<file path="src/rtl/mem_copy_engine.sv">
// Block-copy master for the data memory: reads one word, writes it back, and repeats,
// taking two cycles per word in ascending address order.
module mem_copy_engine #(
    parameter int unsigned ADDR_BITS = 10,
    parameter int unsigned LEN_BITS  = 11
) (
    input  logic                Clock,
    input  logic                Reset,
    input  logic                Start,
    input  logic [31:0]         SrcAddr,
    input  logic [31:0]         DstAddr,
    input  logic [LEN_BITS-1:0] Length,
    input  logic [31:0]         ReadData,
    output logic [31:0]         Endereco,
    output logic [31:0]         DadosEscrita,
    output logic                MemRead,
    output logic                MemWrite,
    output logic                Busy,
    output logic                Done,
    output logic [LEN_BITS-1:0] Count
);

    localparam int unsigned DEPTH = 1 << ADDR_BITS;
    localparam logic [LEN_BITS-1:0] MAX_LEN = LEN_BITS'(DEPTH);

    typedef enum logic [1:0] {
        IDLE,
        READ,
        WRITE,
        DONE
    } state_t;

    state_t                 state;
    logic [ADDR_BITS-1:0]   src;
    logic [ADDR_BITS-1:0]   dst;
    logic [LEN_BITS-1:0]    len;
    logic [LEN_BITS-1:0]    count;
    logic [ADDR_BITS-1:0]   addr;
    logic [31:0]            wdata;
    logic                   rd;
    logic                   wr;
    logic                   busy;
    logic                   done;

    logic [LEN_BITS-1:0]    len_clamped;
    logic [LEN_BITS-1:0]    count_inc;
    logic                   unused_addr_bits;

    // Requests longer than the memory are trimmed to one full pass.
    assign len_clamped = (Length > MAX_LEN) ? MAX_LEN : Length;
    assign count_inc   = count + LEN_BITS'(1);

    // Upper address bits are outside the memory and intentionally ignored.
    assign unused_addr_bits = ^{SrcAddr[31:ADDR_BITS], DstAddr[31:ADDR_BITS]};

    // Copy sequencer; outputs are loaded together with the state they belong to.
    always_ff @(posedge Clock or negedge Reset) begin
        if (!Reset) begin
            state <= IDLE;
            src   <= '0;
            dst   <= '0;
            len   <= '0;
            count <= '0;
            addr  <= '0;
            wdata <= '0;
            rd    <= 1'b0;
            wr    <= 1'b0;
            busy  <= 1'b0;
            done  <= 1'b0;
        end else begin
            case (state)
                IDLE: begin
                    rd   <= 1'b0;
                    wr   <= 1'b0;
                    done <= 1'b0;
                    if (Start) begin
                        src   <= SrcAddr[ADDR_BITS-1:0];
                        dst   <= DstAddr[ADDR_BITS-1:0];
                        len   <= len_clamped;
                        count <= '0;
                        busy  <= 1'b1;
                        if (len_clamped != '0) begin
                            state <= READ;
                            addr  <= SrcAddr[ADDR_BITS-1:0];
                            rd    <= 1'b1;
                        end else begin
                            state <= DONE;
                            done  <= 1'b1;
                        end
                    end else begin
                        busy <= 1'b0;
                    end
                end
                READ: begin
                    wdata <= ReadData;
                    addr  <= dst + ADDR_BITS'(count);
                    rd    <= 1'b0;
                    wr    <= 1'b1;
                    state <= WRITE;
                end
                WRITE: begin
                    count <= count_inc;
                    wr    <= 1'b0;
                    if (count_inc == len) begin
                        state <= DONE;
                        done  <= 1'b1;
                    end else begin
                        state <= READ;
                        addr  <= src + ADDR_BITS'(count_inc);
                        rd    <= 1'b1;
                    end
                end
                DONE: begin
                    done  <= 1'b0;
                    busy  <= 1'b0;
                    state <= IDLE;
                end
                default: begin
                    state <= IDLE;
                end
            endcase
        end
    end

    assign Endereco     = 32'(addr);
    assign DadosEscrita = wdata;
    assign MemRead      = rd;
    assign MemWrite     = wr;
    assign Busy         = busy;
    assign Done         = done;
    assign Count        = count;

endmodule

</file>
<file path="config.mk">
export PLATFORM = asap7
export DESIGN_NAME = mem_copy_engine
export DESIGN_NICKNAME = d
export VERILOG_FILES = /design/src/rtl/mem_copy_engine.sv
export SDC_FILE = /design/constraint.sdc
export NUM_CORES = 1
export LEC_CHECK = 0
export BUFFER_PORTS_ARGS = -buffer_cell BUFx2_ASAP7_75t_R
export CORE_MARGIN = 2
export CORE_UTILIZATION = 58
export CORNER = WC
export CTS_CLUSTER_DIAMETER = 8
export CTS_CLUSTER_SIZE = 20
export DETAILED_ROUTE_END_ITERATION = 16
export GPL_TIMING_DRIVEN = 0
export PLACE_DENSITY = 0.88
export RECOVER_POWER = 50
export SLEW_MARGIN = 10
export SYNTH_ARGS = -nofsm -noshare
export SYNTH_HDL_FRONTEND = slang
export SYNTH_SLANG_ARGS = --single-unit
</file>
<file path="constraint.sdc">
# times in ps, capacitances in fF
create_clock -name Clock -period 1637 [get_ports Clock]
set_input_delay 163.7 -clock Clock [delete_from_list [all_inputs] [get_ports Clock]]
set_output_delay 163.7 -clock Clock [all_outputs]
set_load 2 [all_outputs]
</file>
## After elaboration in Yosys (flattened, before gate mapping)

Cells that the tools add are included.

| word-level totals | value |
|---|---|
| register bits after elaboration | 90 |
| input port bits | 110 |
| output and inout bits | 79 |

| cells by class | value |
|---|---|
| add/subtract/negate cells | 3 |
| magnitude comparators | 1 |
| equality and inequality tests | 8 |
| multiplexer cells | 22 |
| reductions and logical operators | 13 |

Operators by type and width:

| cell | count |
|---|---|
| $mux 10 | 3 |
| $pmux 10 s3 | 1 |
| $mux 11 | 2 |
| $pmux 11 s2 | 1 |
| $add 10x10->10 | 2 |
| $add 11x1->11 const B | 1 |
| $eq 11x11->1 | 1 |
| $gt 11x11->1 const B | 1 |
| $reduce_bool 11->1 | 1 |
| $ne 2x2->1 const B | 4 |
| $pmux 2 s4 | 1 |
| $reduce_and 2->1 | 4 |
| $mux 1 | 7 |
| $mux 2 | 3 |
| $pmux 1 s3 | 2 |
| $reduce_bool 2->1 | 3 |
| $reduce_bool 3->1 | 2 |
| $eq 2x2->1 const B | 2 |
| $pmux 1 s2 | 2 |
| $reduce_and 4->1 | 1 |
| $eq 2x1->1 const B | 1 |
| $logic_not 2->1 | 1 |
| $reduce_or 2->1 | 1 |

## Longest topological paths before layout

Gate-level depths: netlist of run 1.

| logic depth | value |
|---|---|
| word-level depth | 6 |
| depth in mapped cells | 13 |

## Worst setup path after synthesis of run 1

OpenSTA, ideal clock, no wires.

| timing | value |
|---|---|
| path kind | register -> register |
| start | register count[0] (netlist: Count[0]) |
| end | register addr[8] |
| setup time | 34.6 ps |
| arrival time | 741.6 ps |
| data required time | 1,602.4 ps |
| path slack | 860.7 ps |
| cell stages (with the launch flop) | 14 |
| path buffers | 1 |
| period minus slack after synthesis | 776.3 ps |
| cells stage by stage | DFFASRHQNx1 BUFx2 NOR2x1 XNOR2x2 FAx1 FAx1 OR2x2 AO21x1 AO221x1 AOI221x1 MAJx2 AND4x1 OR3x1 OA33x2 |

| on the way | value |
|---|---|
| word-level cells in the longest chain between the ends | 4 |

RTL lines:

| element | line | source |
|---|---|---|
| from (decl) | 37 | `logic [LEN_BITS-1:0] count;` |
| from (signal assigned) | 102 | `count <= count_inc;` |
| $add 11x1->11 | 51 | `assign count_inc = count + LEN_BITS'(1);` |
| $add 10x10->10 / $eq 11x11->1 (equally long branches) | 109, 104 |  |
| $mux 10 / $ne 2x2->1 (equally long branches) | -- |  |
| $pmux 10 s3 / $reduce_and 4->1 (equally long branches) | -- |  |
| to (signal assigned) | 84 | `addr <= SrcAddr[ADDR_BITS-1:0];` |
| to (signal assigned) | 96 | `addr <= dst + ADDR_BITS'(count);` |
| to (signal assigned) | 109 | `addr <= src + ADDR_BITS'(count_inc);` |
| to (decl) | 38 | `logic [ADDR_BITS-1:0] addr;` |

Parallel ways exist; a longest one is shown, timed or not. The select of a mux whose other input is x is not followed.
A chain may end at the register's enable or synchronous reset.

## Worst setup path after layout of run 1

Same ends and word-level chain as after synthesis.

==> results of run 1 <==
flip-flops by register name, indices dropped and copies added (netlist names):
register / count
Count: 11
MemWrite: 1
addr: 10
MemRead: 1
state: 2
src: 10
dst: 10
Busy: 1
Done: 1
len: 11
DadosEscrita: 32
cell usage in the layout, fill, tap and decap left out, drive strengths merged, types with 3 or more instances in the layout:
| master | instances |
|---|---|
| AO21 | 86 |
| OA22 | 4 |
| AO221 | 7 |
| AND2 | 23 |
| OA21 | 13 |
| XOR2 | 11 |
| OR4 | 5 |
| NOR3 | 5 |
| INV | 85 |
| DFFASRHQN | 90 |
| TIEHI | 90 |
| OA211 | 7 |
| AOI21 | 5 |
| NAND2 | 13 |
| MAJ | 9 |
| XNOR2 | 28 |
| OA33 | 3 |
| BUF | 201 |
| AND4 | 3 |
| OR2 | 12 |
| NOR2 | 22 |
| TIELO | 22 |
| OA31 | 3 |
| FA | 3 |
| AO22 | 5 |
| OAI22 | 4 |
| OAI21 | 9 |
| OR3 | 21 |
| AND3 | 59 |
| OR5 | 3 |
| AO32 | 7 |
worst max-delay path by stage:
stage,from,endpoint,slack (ps),cells after the start
floorplan,Count[0],addr[8],861,13
global placement,Count[0],addr[8],793,13
detailed placement,Count[0],addr[8],771,13
CTS,Count[0],addr[8],764,13
global route,Count[0],addr[8],739,13
finish,Count[0],addr[8],758,13
stage by stage:
step,setup slack (ps),std cells
5_1_grt,738.5,955
4_1_cts,764.2,955
3_3_place_gp,793.5,937
2_1_floorplan,860.7,729
3_5_place_dp,771.5,939
6_report,758.2,955
critical path, cell delays in order (launching register included):
cell         delay (ps)
DFFASRHQNx1         130
BUFx2                69
NOR2x1               37
XNOR2x2              70
FAx1                 83
FAx1                110
OR2x2                62
AO21x1               35
AO221x1              50
AOI221x1             41
MAJx2                50
AND4x1               48
OR3x1                27
OA33x2               36
layer usage:
layer / part of all wire (%) / routed length [µm] / global-route usage [%] / up-vias
M1: - / - / - / 2435
M2: 32 / 688 / 20.90 / 3561
M3: 48 / 1022 / 19.71 / 668
M4: 13 / 271 / 3.123 / 133
M5: 6.6 / 140 / 4.296 / 2
M6: 0.047 / 1 / 0 / 0
M7: 0 / 0 / 0 / -
logic make-up (layout without fill, tap and decap cells):
logic type	Yosys count	in the layout
flops	90	90
fa+ha+maj	12	12
compound gates	162	162
simple gates	166	166
xor+xnor	39	39
other cells	2	112
buf+inv	148	288
power groups by stage:
stage	Clock (W)	Sequential [W]	Combinational [W]
floorplan	0	0.0000391	0.00000539
global placement	0	0.0000393	0.0000100
detailed placement	0	0.0000392	0.0000106
CTS	0.0000310	0.0000380	0.0000106
global route	0.0000327	0.0000381	0.0000110
finish	0.0000309	0.0000380	0.0000104
cell type report:
type | instances | area share [%]
tie cells | 112 | 4.775
well taps | 86 | 2.445
flip-flops and latches | 90 | 33.26
repair buffers | 124 | 8.812
inverters | 82 | 3.496
multi-input cells | 379 | 40.07
clock buffers | 11 | 1.165
clock inverters | 5 | 0.9380
plain buffers | 66 | 5.045
==> reports/qor.yml, run 1 <==
status:
  status: "completed"
sta:
  setup_viol: 0
  grt_setup_unrepaired: "false"
  maxSlewViolCount: 0
  fin_crit_sh_pct: 53.68
  final_hold_viol_count: 0
  skew_ps: 7.264
  relSlewSlack_pct: 20.34
  finalSetupTns_ps: 0
  fmax_mhz: 1138
  whs_ps: 77.61
  worst_slew_pin_slew_ps: 254.9
  period_needed_ps: 878.8
yosys:
  synthAdderAreaFrac_pct: 2.133
  synth-seq-cells: 90
  synth_compound_area_share_pct: 21.11
  syn_inst: 619
  seq_area_frac_synth_pct: 40.58
  yosys.area_share.simple_pct: 18.19
  yosys.area.top_type: "DFFASRHQNx1"
  ys.flop_type: "DFFASRHQNx1"
  yosysWarnings: 1
  synthTopCellsByCount: "90 x DFFASRHQNx1, 86 x AO21x1, 82 x INVx1, 59 x AND3x1, 57 x BUFx2"
  synth_area_per_cell_um2: 0.1358
  yosys.area.top_type_share_pct: 40.58
  synth_cell_types: 42
  async_flop_share_pct: 100.0
  synthXorXnorAreaFrac_pct: 7.458
  synth_comb_area_leader: "compound AO/OA/AOI/OAI gates"
  syn_area_um2: 84.07
  yosys.cell_count.top_type: "DFFASRHQNx1"
  synthTopCellsByArea: "DFFASRHQNx1 41%, AO21x1 8.9%, AND3x1 6.1%, XNOR2x2 5.2%, BUFx2 4.9%"
power_and_ir_drop:
  netSwitchingFraction_pct: 31.11
  p_per_area_nw_per_um2: 773.1
  p_clk_share_pct: 38.9
  ir_drop_uv: 558.1
  power_frac_comb_pct: 13.1
  p_switching_w: 0.00002467
  seq_power_share_pct: 48.0
  power_leakage_nw: 1286
  p_int_w: 0.00005335
  fin_total_pwr_w: 0.00007931
floorplan:
  start_util_pct: 60.68
  ios: 189
  fp.coreArea_um2: 138.6
  die-area_um2: 257.3
  die-height_um: 16.04
  rows: 43
  die_x_um: 16.04
cts:
  cts_num_sinks: 90
  cts_tree: "done"
  cts_root_buf: "BUFx4"
  postCtsSetupBuffers: 0
  clock_latency_ps: 97
  numCtsBuffers: 9
  cts_max_level: 3
  ctsResizeCount: 0
  clk_path_buf_depth: 2
  holdBufCountCts: 0
  clkTransAtPathRegs_ps: 43
global_routing:
  grt_pass1_wl_um: 3282
  grt_use_total_pct: 9.817
  grt_max_degree: 38
  overflow: 0
  grt_pass1_vias: 6179
critical_path:
  r2r_end: "addr[8]"
  reg2reg_from: "Count[0]"
  reg2reg_depth: 13
  critPathArrivalTime_ps: 949
  reg2reg_slack_ps: 758
  critPathCaptureType: "flop"
  worstPathRequired_ps: 1707
  crit_type: "reg2reg"
  critPathMaxFanout: 10
  cp-start-kind: "flop"
placed_design:
  io_buffers: 122
  dpl_cell_area_um2: 101.0
  gp_congestion: 0.6201
  dp_hpwl_um: 1687
drt:
  drtIter0Drc: 202
  detail-route-antenna-nets: 0
  finalWirelength_um: 2124
  vias_per_cell: 7.119
  drcViolationCount: 0
  wire_per_inst_um: 2.224
  firstDrtPassIters: 4
  via_count: 6799
cells_and_area:
  fin_nets: 977
  ff_latch_area_um2: 34.12
  fillers: 686
  final_util_pct: 74.04
  areaGrowthSynthToFinish_pct: 22.03
  final_area_um2: 102.6
  drive_above_1_share_pct: 37.28
  diodes: 0
  multi_input_area_um2: 41.10
run:
  drv_cap: 0
worst_hold_path:
  worstHoldPathType: "in2async"
No activity file was read; power rests on OpenSTA's default activity.
==> inputs of run 2 (changes only) <==
Settings changed: CORE_UTILIZATION 58 to 49, PLACE_DENSITY 0.88 to 0.79.
Clock period 1637 ps to 730 ps, I/O delays scaled along.
==> reports/qor.yml, run 2 (synthesized netlist as in run 1, its figures left out) <==
critical_path:
  crit_slowest_cell: "DFFASRHQNx1"
  critPathBufInv: 2  # +1
  reg2reg_slack_ps: 5  # -753 ps
  path_cells: "BUFx6f, NOR2x2, XNOR2x2, FAx1, FAx1, BUFx3, OR2x2, AO21x1, AO221x1, AOI221x1, MAJx2, AND4x1, OR3x1, OA33x2"
  cp_common_cell: "FAx1"
  critPathMaxFanout: 8  # -2
  worstPathRequired_ps: 799  # -908 ps
  slowest_delay_ps: 108  # -22 ps
  crit_type: "reg2reg"
  cp-start-kind: "flop"
  critPathArrivalTime_ps: 794  # -155 ps
  critPathCaptureType: "flop"
  crit_family: "compound AO/OA/AOI/OAI gates"
cts:
  cts_num_sinks: 90  # unchanged
  clkTransAtPathRegs_ps: 42  # about the same
  numCtsBuffers: 9  # unchanged
  cts_max_level: 3  # unchanged
  clock_latency_ps: 97  # about the same
  cts_root_buf: "BUFx4"
  cts_tree: "done"
  clk_path_buf_depth: 2  # unchanged
cells_and_area:
  layout_commonest_cell: "BUFx2"
  fin_nets: 1011  # +3.5%
  diodes: 0  # unchanged
  layout_common_cells: "210 x BUFx2, 90 x DFFASRHQNx1, 90 x TIEHIx1"
  areaGrowthSynthToFinish_pct: 25.23
  drive_above_1_share_pct: 40.09  # +2.8 points
  layout.cells.non_filler: 997  # +4.4%
  largest_reg_flops: 32  # unchanged
floorplan:
  die-height_um: 17.10  # +6.6%
  die_x_um: 17.10  # +6.6%
  die-area_um2: 292.3  # +14%
  fp.coreArea_um2: 165.1  # +19%
  start_util_pct: 50.90  # -9.8 points
  rows: 47  # +9.3%
  ios: 189  # unchanged
drt:
  drtIter0Drc: 182  # -9.9%
  wire_per_inst_um: 2.103  # -5.4%
  finalWirelength_um: 2097  # -1.3%
  via_count: 6732  # -0.99%
  firstDrtPassIters: 4  # unchanged
  drcViolationCount: 0  # unchanged
  vias_per_cell: 6.752  # -5.2%
  detail-route-antenna-nets: 0  # unchanged
sta:
  worst_slew_pin_slew_ps: 178.6  # -76.35 ps
  grt_setup_unrepaired: "true"
  period_needed_ps: 724.8  # -154.0 ps
  final_hold_viol_count: 0  # unchanged
  setup_viol: 0  # unchanged
  maxSlewViolCount: 0  # unchanged
  fmax_mhz: 1380  # +21%
  relSlewSlack_pct: 44.20  # +24 points
  fin_ws_ps: 5.187  # -753.0 ps
  skew_ps: 7.315  # +0.05076 ps
  fin_crit_sh_pct: 99.29  # +46 points
power_and_ir_drop:
  p_per_area_nw_per_um2: 1651  # +110%
  power_leakage_nw: 1349  # +4.9%
  ir_drop_uv: 729.9  # +31%
  fin_total_pwr_w: 0.0001738  # +120%
placed_design:
  placement.setup.worst_slack_ps: -105.5  # -877.0 ps
  io_buffers: 122  # unchanged
  gp_congestion: 0.5979  # -3.6%
  dp_hpwl_um: 1647  # -2.4%
  place_inst: 948  # +0.96%
global_routing:
  grt_max_degree: 28  # -26%
  grt_pass1_wl_um: 3089  # -5.9%
  overflow: 0  # unchanged
  grt_pass1_vias: 5701  # -7.7%
  grt_use_total_pct: 8.450  # -1.4 points
status:
  status: "completed"
worst_hold_path:
  worstHoldPathType: "in2reg"
run:
  drv_cap: 0  # unchanged
run 2: changes by cell type in the layout (fill, tap and decap cells not counted), sizes merged:
| cell | before | now |
|---|---|---|
| CKINVDC | 2 | 0 |
| INV | 85 | 87 |
| BUF | 201 | 235 |
run 2: report_power, final:
part           leakage, nW  total [W]  switching, W  internal, W
registers              218  0.0000850   0.000000565    0.0000842
clock network         26.9  0.0000658     0.0000406    0.0000251
logic                 1100  0.0000231     0.0000126   0.00000934
run 2: per-layer routing:
metal  wire length [µm]  vias to the layer above  share of wire, %  track usage (%)
M1                    -                     2502                 -                -
M7                    0                        -                 0                0
M4                  276                       74                13            2.614
M3                  952                      556                45            15.79
M6                    0                        0                 0                0
M2                  776                     3600                37            20.38
M5                   92                        0               4.4            2.598
run 2: stage by stage:
stage	area [µm²]	setup TNS, ps	utilization [%]	hold slack [ps]
6_report	105.3	0	63.75	7.292
5_1_grt	105.3	-25.58	63.75	0.5757
4_1_cts	105.0	0	63.57	0.2317
3_5_place_dp	101.6	-212.9	61.52	80.89
3_3_place_gp	100.6	-215.3	60.94	83.50
2_1_floorplan	89.01	-71.06	-	44.75
run 2: path summary, 6_finish.rpt:
kind / start / cells after the start / end
min in group asynchronous: Reset / 3 / DadosEscrita[10]
min: SrcAddr[2] / 2 / src[2]
min reg2reg: addr[5] / 1 / addr[5]
max reg2reg: Count[1] / 14 / addr[8]
max in group asynchronous: Reset / 4 / MemRead
max: Count[1] / 14 / addr[8]
run 2: final cells by class:
class | instances | area (µm²)
multi-input cells | 379 | 41.31
clock inverters | 5 | 0.4666
plain buffers | 66 | 5.351
flip-flops and latches | 90 | 34.12
inverters | 82 | 3.601
fillers | 913 | 59.87
well taps | 94 | 2.741
repair buffers | 158 | 11.63
clock buffers | 11 | 1.166
tie cells | 112 | 4.899
run 2: what timing repair did:
action,in CTS,in global routing
hold buffers,9,5
endpoints found under the setup margin,3,3
setup buffers,12,7
pin swaps,4,4
hold endpoints to repair,24,5
resized for setup,4,2
==> inputs of run 3 (changes only) <==
--- a/config.mk
+++ b/config.mk
@@ -8,2 +8,4 @@
 export BUFFER_PORTS_ARGS = -buffer_cell BUFx2_ASAP7_75t_R
+export CAP_MARGIN = 20
+export CORE_ASPECT_RATIO = 1.1
 export CORE_MARGIN = 2
==> constraint.sdc (replaced) <==
# times in ps, capacitances in fF
create_clock -name Clock -period 730 [get_ports Clock]
set_input_delay 36.5 -clock Clock [delete_from_list [all_inputs] [get_ports Clock]]
set_output_delay 36.5 -clock Clock [all_outputs]
set_load 2 [all_outputs]
==> reports/qor.yml, run 3 (synthesized netlist as in run 1, its figures left out) <==
global_routing:
  m3_usage_pct: 18.29  # +2.5 points
  grt_use_total_pct: 8.967  # +0.52 points
  busiest_layer: "M2"
  m4_usage_pct: 2.833  # +0.22 points
  overflow: 0  # unchanged
  gr-usage-m2_pct: 19.84  # -0.54 points
  grt_pass1_wl_um: 3372  # +9.2%
  grt_max_degree: 37  # +32%
  grt_pass1_vias: 6353  # +11%
critical_path:
  crit_slowest_cell: "DFFASRHQNx1"
  cp_common_cell: "FAx1"
  cp-start-kind: "flop"
  worstPathRequired_ps: 802  # +3 ps
  critPathCaptureType: "flop"
  crit_family: "adder cells"
  crit_type: "reg2reg"
  critPathArrivalTime_ps: 806  # +11 ps
  critPathMaxFanout: 6  # -2
  critPathBufInv: 2  # unchanged
  slowest_delay_ps: 112  # +4 ps
  path_cells: "BUFx6f, NOR2x2, XNOR2x2, FAx1, FAx1, BUFx3, OR2x2, AO21x1, AO221x1, AOI221x1, MAJx2, AND4x1, OR3x1, OA33x2"
sta:
  fin_ws_ps: -3.225  # -8.412 ps
  finalSetupTns_ps: -4.613  # -4.613 ps
  grt_setup_unrepaired: "true"
  whs_ps: 5.302  # -1.990 ps
  relSlewSlack_pct: 20.99  # -23 points
  setup_viol: 2  # +2
  fmax_mhz: 1364  # -1.1%
  maxSlewViolCount: 0  # unchanged
  final_hold_viol_count: 0  # unchanged
  worst_slew_pin_slew_ps: 252.8  # +74.28 ps
  period_needed_ps: 733.2  # +8.412 ps
  skew_ps: 7.957  # +0.6414 ps
  fin_crit_sh_pct: 100.4  # +1.2 points
cts:
  cts_tree: "done"
  clk_path_buf_depth: 2  # unchanged
  clock_latency_ps: 100  # +3 ps
  cts_root_buf: "BUFx4"
  cts_max_level: 3  # unchanged
  cts_num_sinks: 90  # unchanged
  numCtsBuffers: 9  # unchanged
  clkTransAtPathRegs_ps: 47  # +5 ps
cells_and_area:
  areaGrowthSynthToFinish_pct: 31.34
  layout_common_cells: "278 x BUFx2, 90 x DFFASRHQNx1, 90 x TIEHIx1"
  multi_input_area_um2: 41.16  # -0.35%
  layout.cells.non_filler: 1071  # +7.4%
  fillers: 893  # -2.2%
  layout_commonest_cell: "BUFx2"
  ff_latch_area_um2: 34.12  # unchanged
  drive_above_1_share_pct: 44.08  # +4.0 points
  diodes: 0  # unchanged
  final_util_pct: 65.85  # +2.1 points
  fin_nets: 1079  # +6.7%
  largest_reg_flops: 32  # unchanged
power_and_ir_drop:
  p_per_area_nw_per_um2: 1640  # -0.66%
  power_leakage_nw: 1406  # +4.2%
  ir_drop_uv: 933.5  # +28%
floorplan:
  die-area_um2: 292.4  # about the same
  die-height_um: 17.74  # +3.7%
  start_util_pct: 50.14  # -0.77 points
  die_x_um: 16.49  # -3.6%
  ios: 189  # unchanged
  rows: 50  # +6.4%
  fp.coreArea_um2: 167.7  # +1.5%
worst_hold_path:
  worstHoldPathType: "in2reg"
placed_design:
  place_inst: 953  # +0.53%
  dp_hpwl_um: 1648  # about the same
  placement.setup.worst_slack_ps: -108.1  # -2.620 ps
  gp_congestion: 0.5932  # -0.79%
  io_buffers: 122  # unchanged
drt:
  drtIter0Drc: 195  # +7.1%
  vias_per_cell: 6.632  # -1.8%
  finalWirelength_um: 2216  # +5.7%
  wire_per_inst_um: 2.069  # -1.6%
  via_count: 7103  # +5.5%
  drcViolationCount: 0  # unchanged
  detail-route-antenna-nets: 0  # unchanged
  firstDrtPassIters: 4  # unchanged
run:
  drv_cap: 0  # unchanged
status:
  status: "finished, violations left"
  violations: "negative setup slack"
## run 3: cell count changes in the layout (fill, tap and decap cells not counted), moves of 2 or more
cell	before	now
INVx5	0	2
INVx6	1	3
BUFx2	210	278
INVx4	4	1
## run 3: power breakdown
| part | internal [W] | total (W) | switching [W] |
|---|---|---|---|
| combinational | 0.0000130 | 0.0000284 | 0.0000142 |
| sequential | 0.0000841 | 0.0000849 | 0.000000570 |
| clock | 0.0000229 | 0.0000678 | 0.0000448 |
| total | 0.000120 | 0.000181 | 0.0000596 |
## run 3: worst paths after layout
kind                            cells after the start               end  startpoint  slack, ps
min in group asynchronous                           4  DadosEscrita[16]       Reset         29
worst min-delay path                                4            len[0]   Length[0]          5
worst min register to register                      1           addr[5]     addr[5]         82
worst max register to register                     14           addr[8]    Count[0]         -3
max in group asynchronous                           4           MemRead       Reset        610
worst max-delay path                               14           addr[8]    Count[0]         -3
## run 3: layer usage
| metal | part of all wire (%) | wire length, µm | vias up |
|---|---|---|---|
| M6 | 0 | 0 | 0 |
| M7 | 0 | 0 | - |
| M3 | 49 | 1089 | 587 |
| M5 | 3.7 | 81 | 0 |
| M2 | 33 | 736 | 3794 |
| M1 | - | - | 2639 |
| M4 | 14 | 308 | 83 |
## run 3: layout make-up
class	instances	share of cell area (%)
multi-input cells	379	37.28
flip-flops and latches	90	30.90
repair buffers	226	14.96
plain buffers	66	4.820
tie cells	112	4.437
inverters	82	3.262
well taps	100	2.641
clock inverters	7	0.8715
clock buffers	9	0.8319
## run 3: per-stage QoR
stage,total power (W),cell area [µm²]
after global placement,0.0001092,100.8
after detailed placement,0.0001101,101.5
final,0.0001811,110.4
after floorplan,0.00009848,89.01
after CTS,0.0001821,110.6
after global routing,0.0001869,110.4
## run 3: timing repair
item / 4_1_cts / 5_1_grt
hold buffers: 82 / 3
endpoints found under the hold margin: 96 / 3
setup buffers: 15 / 2
setup endpoints to repair: 3 / 3
resized for setup: 4 / 0
pin swaps: 5 / 3
## run 3: worst register-to-register path, stage delays in order, from the launching register on
cell,delay (ps)
DFFASRHQNx1,112
BUFx6f,41
NOR2x2,20
XNOR2x2,62
FAx1,65
FAx1,47
BUFx3,46
OR2x2,38
AO21x1,32
AO221x1,48
AOI221x1,41
MAJx2,50
AND4x1,43
OR3x1,27
OA33x2,35
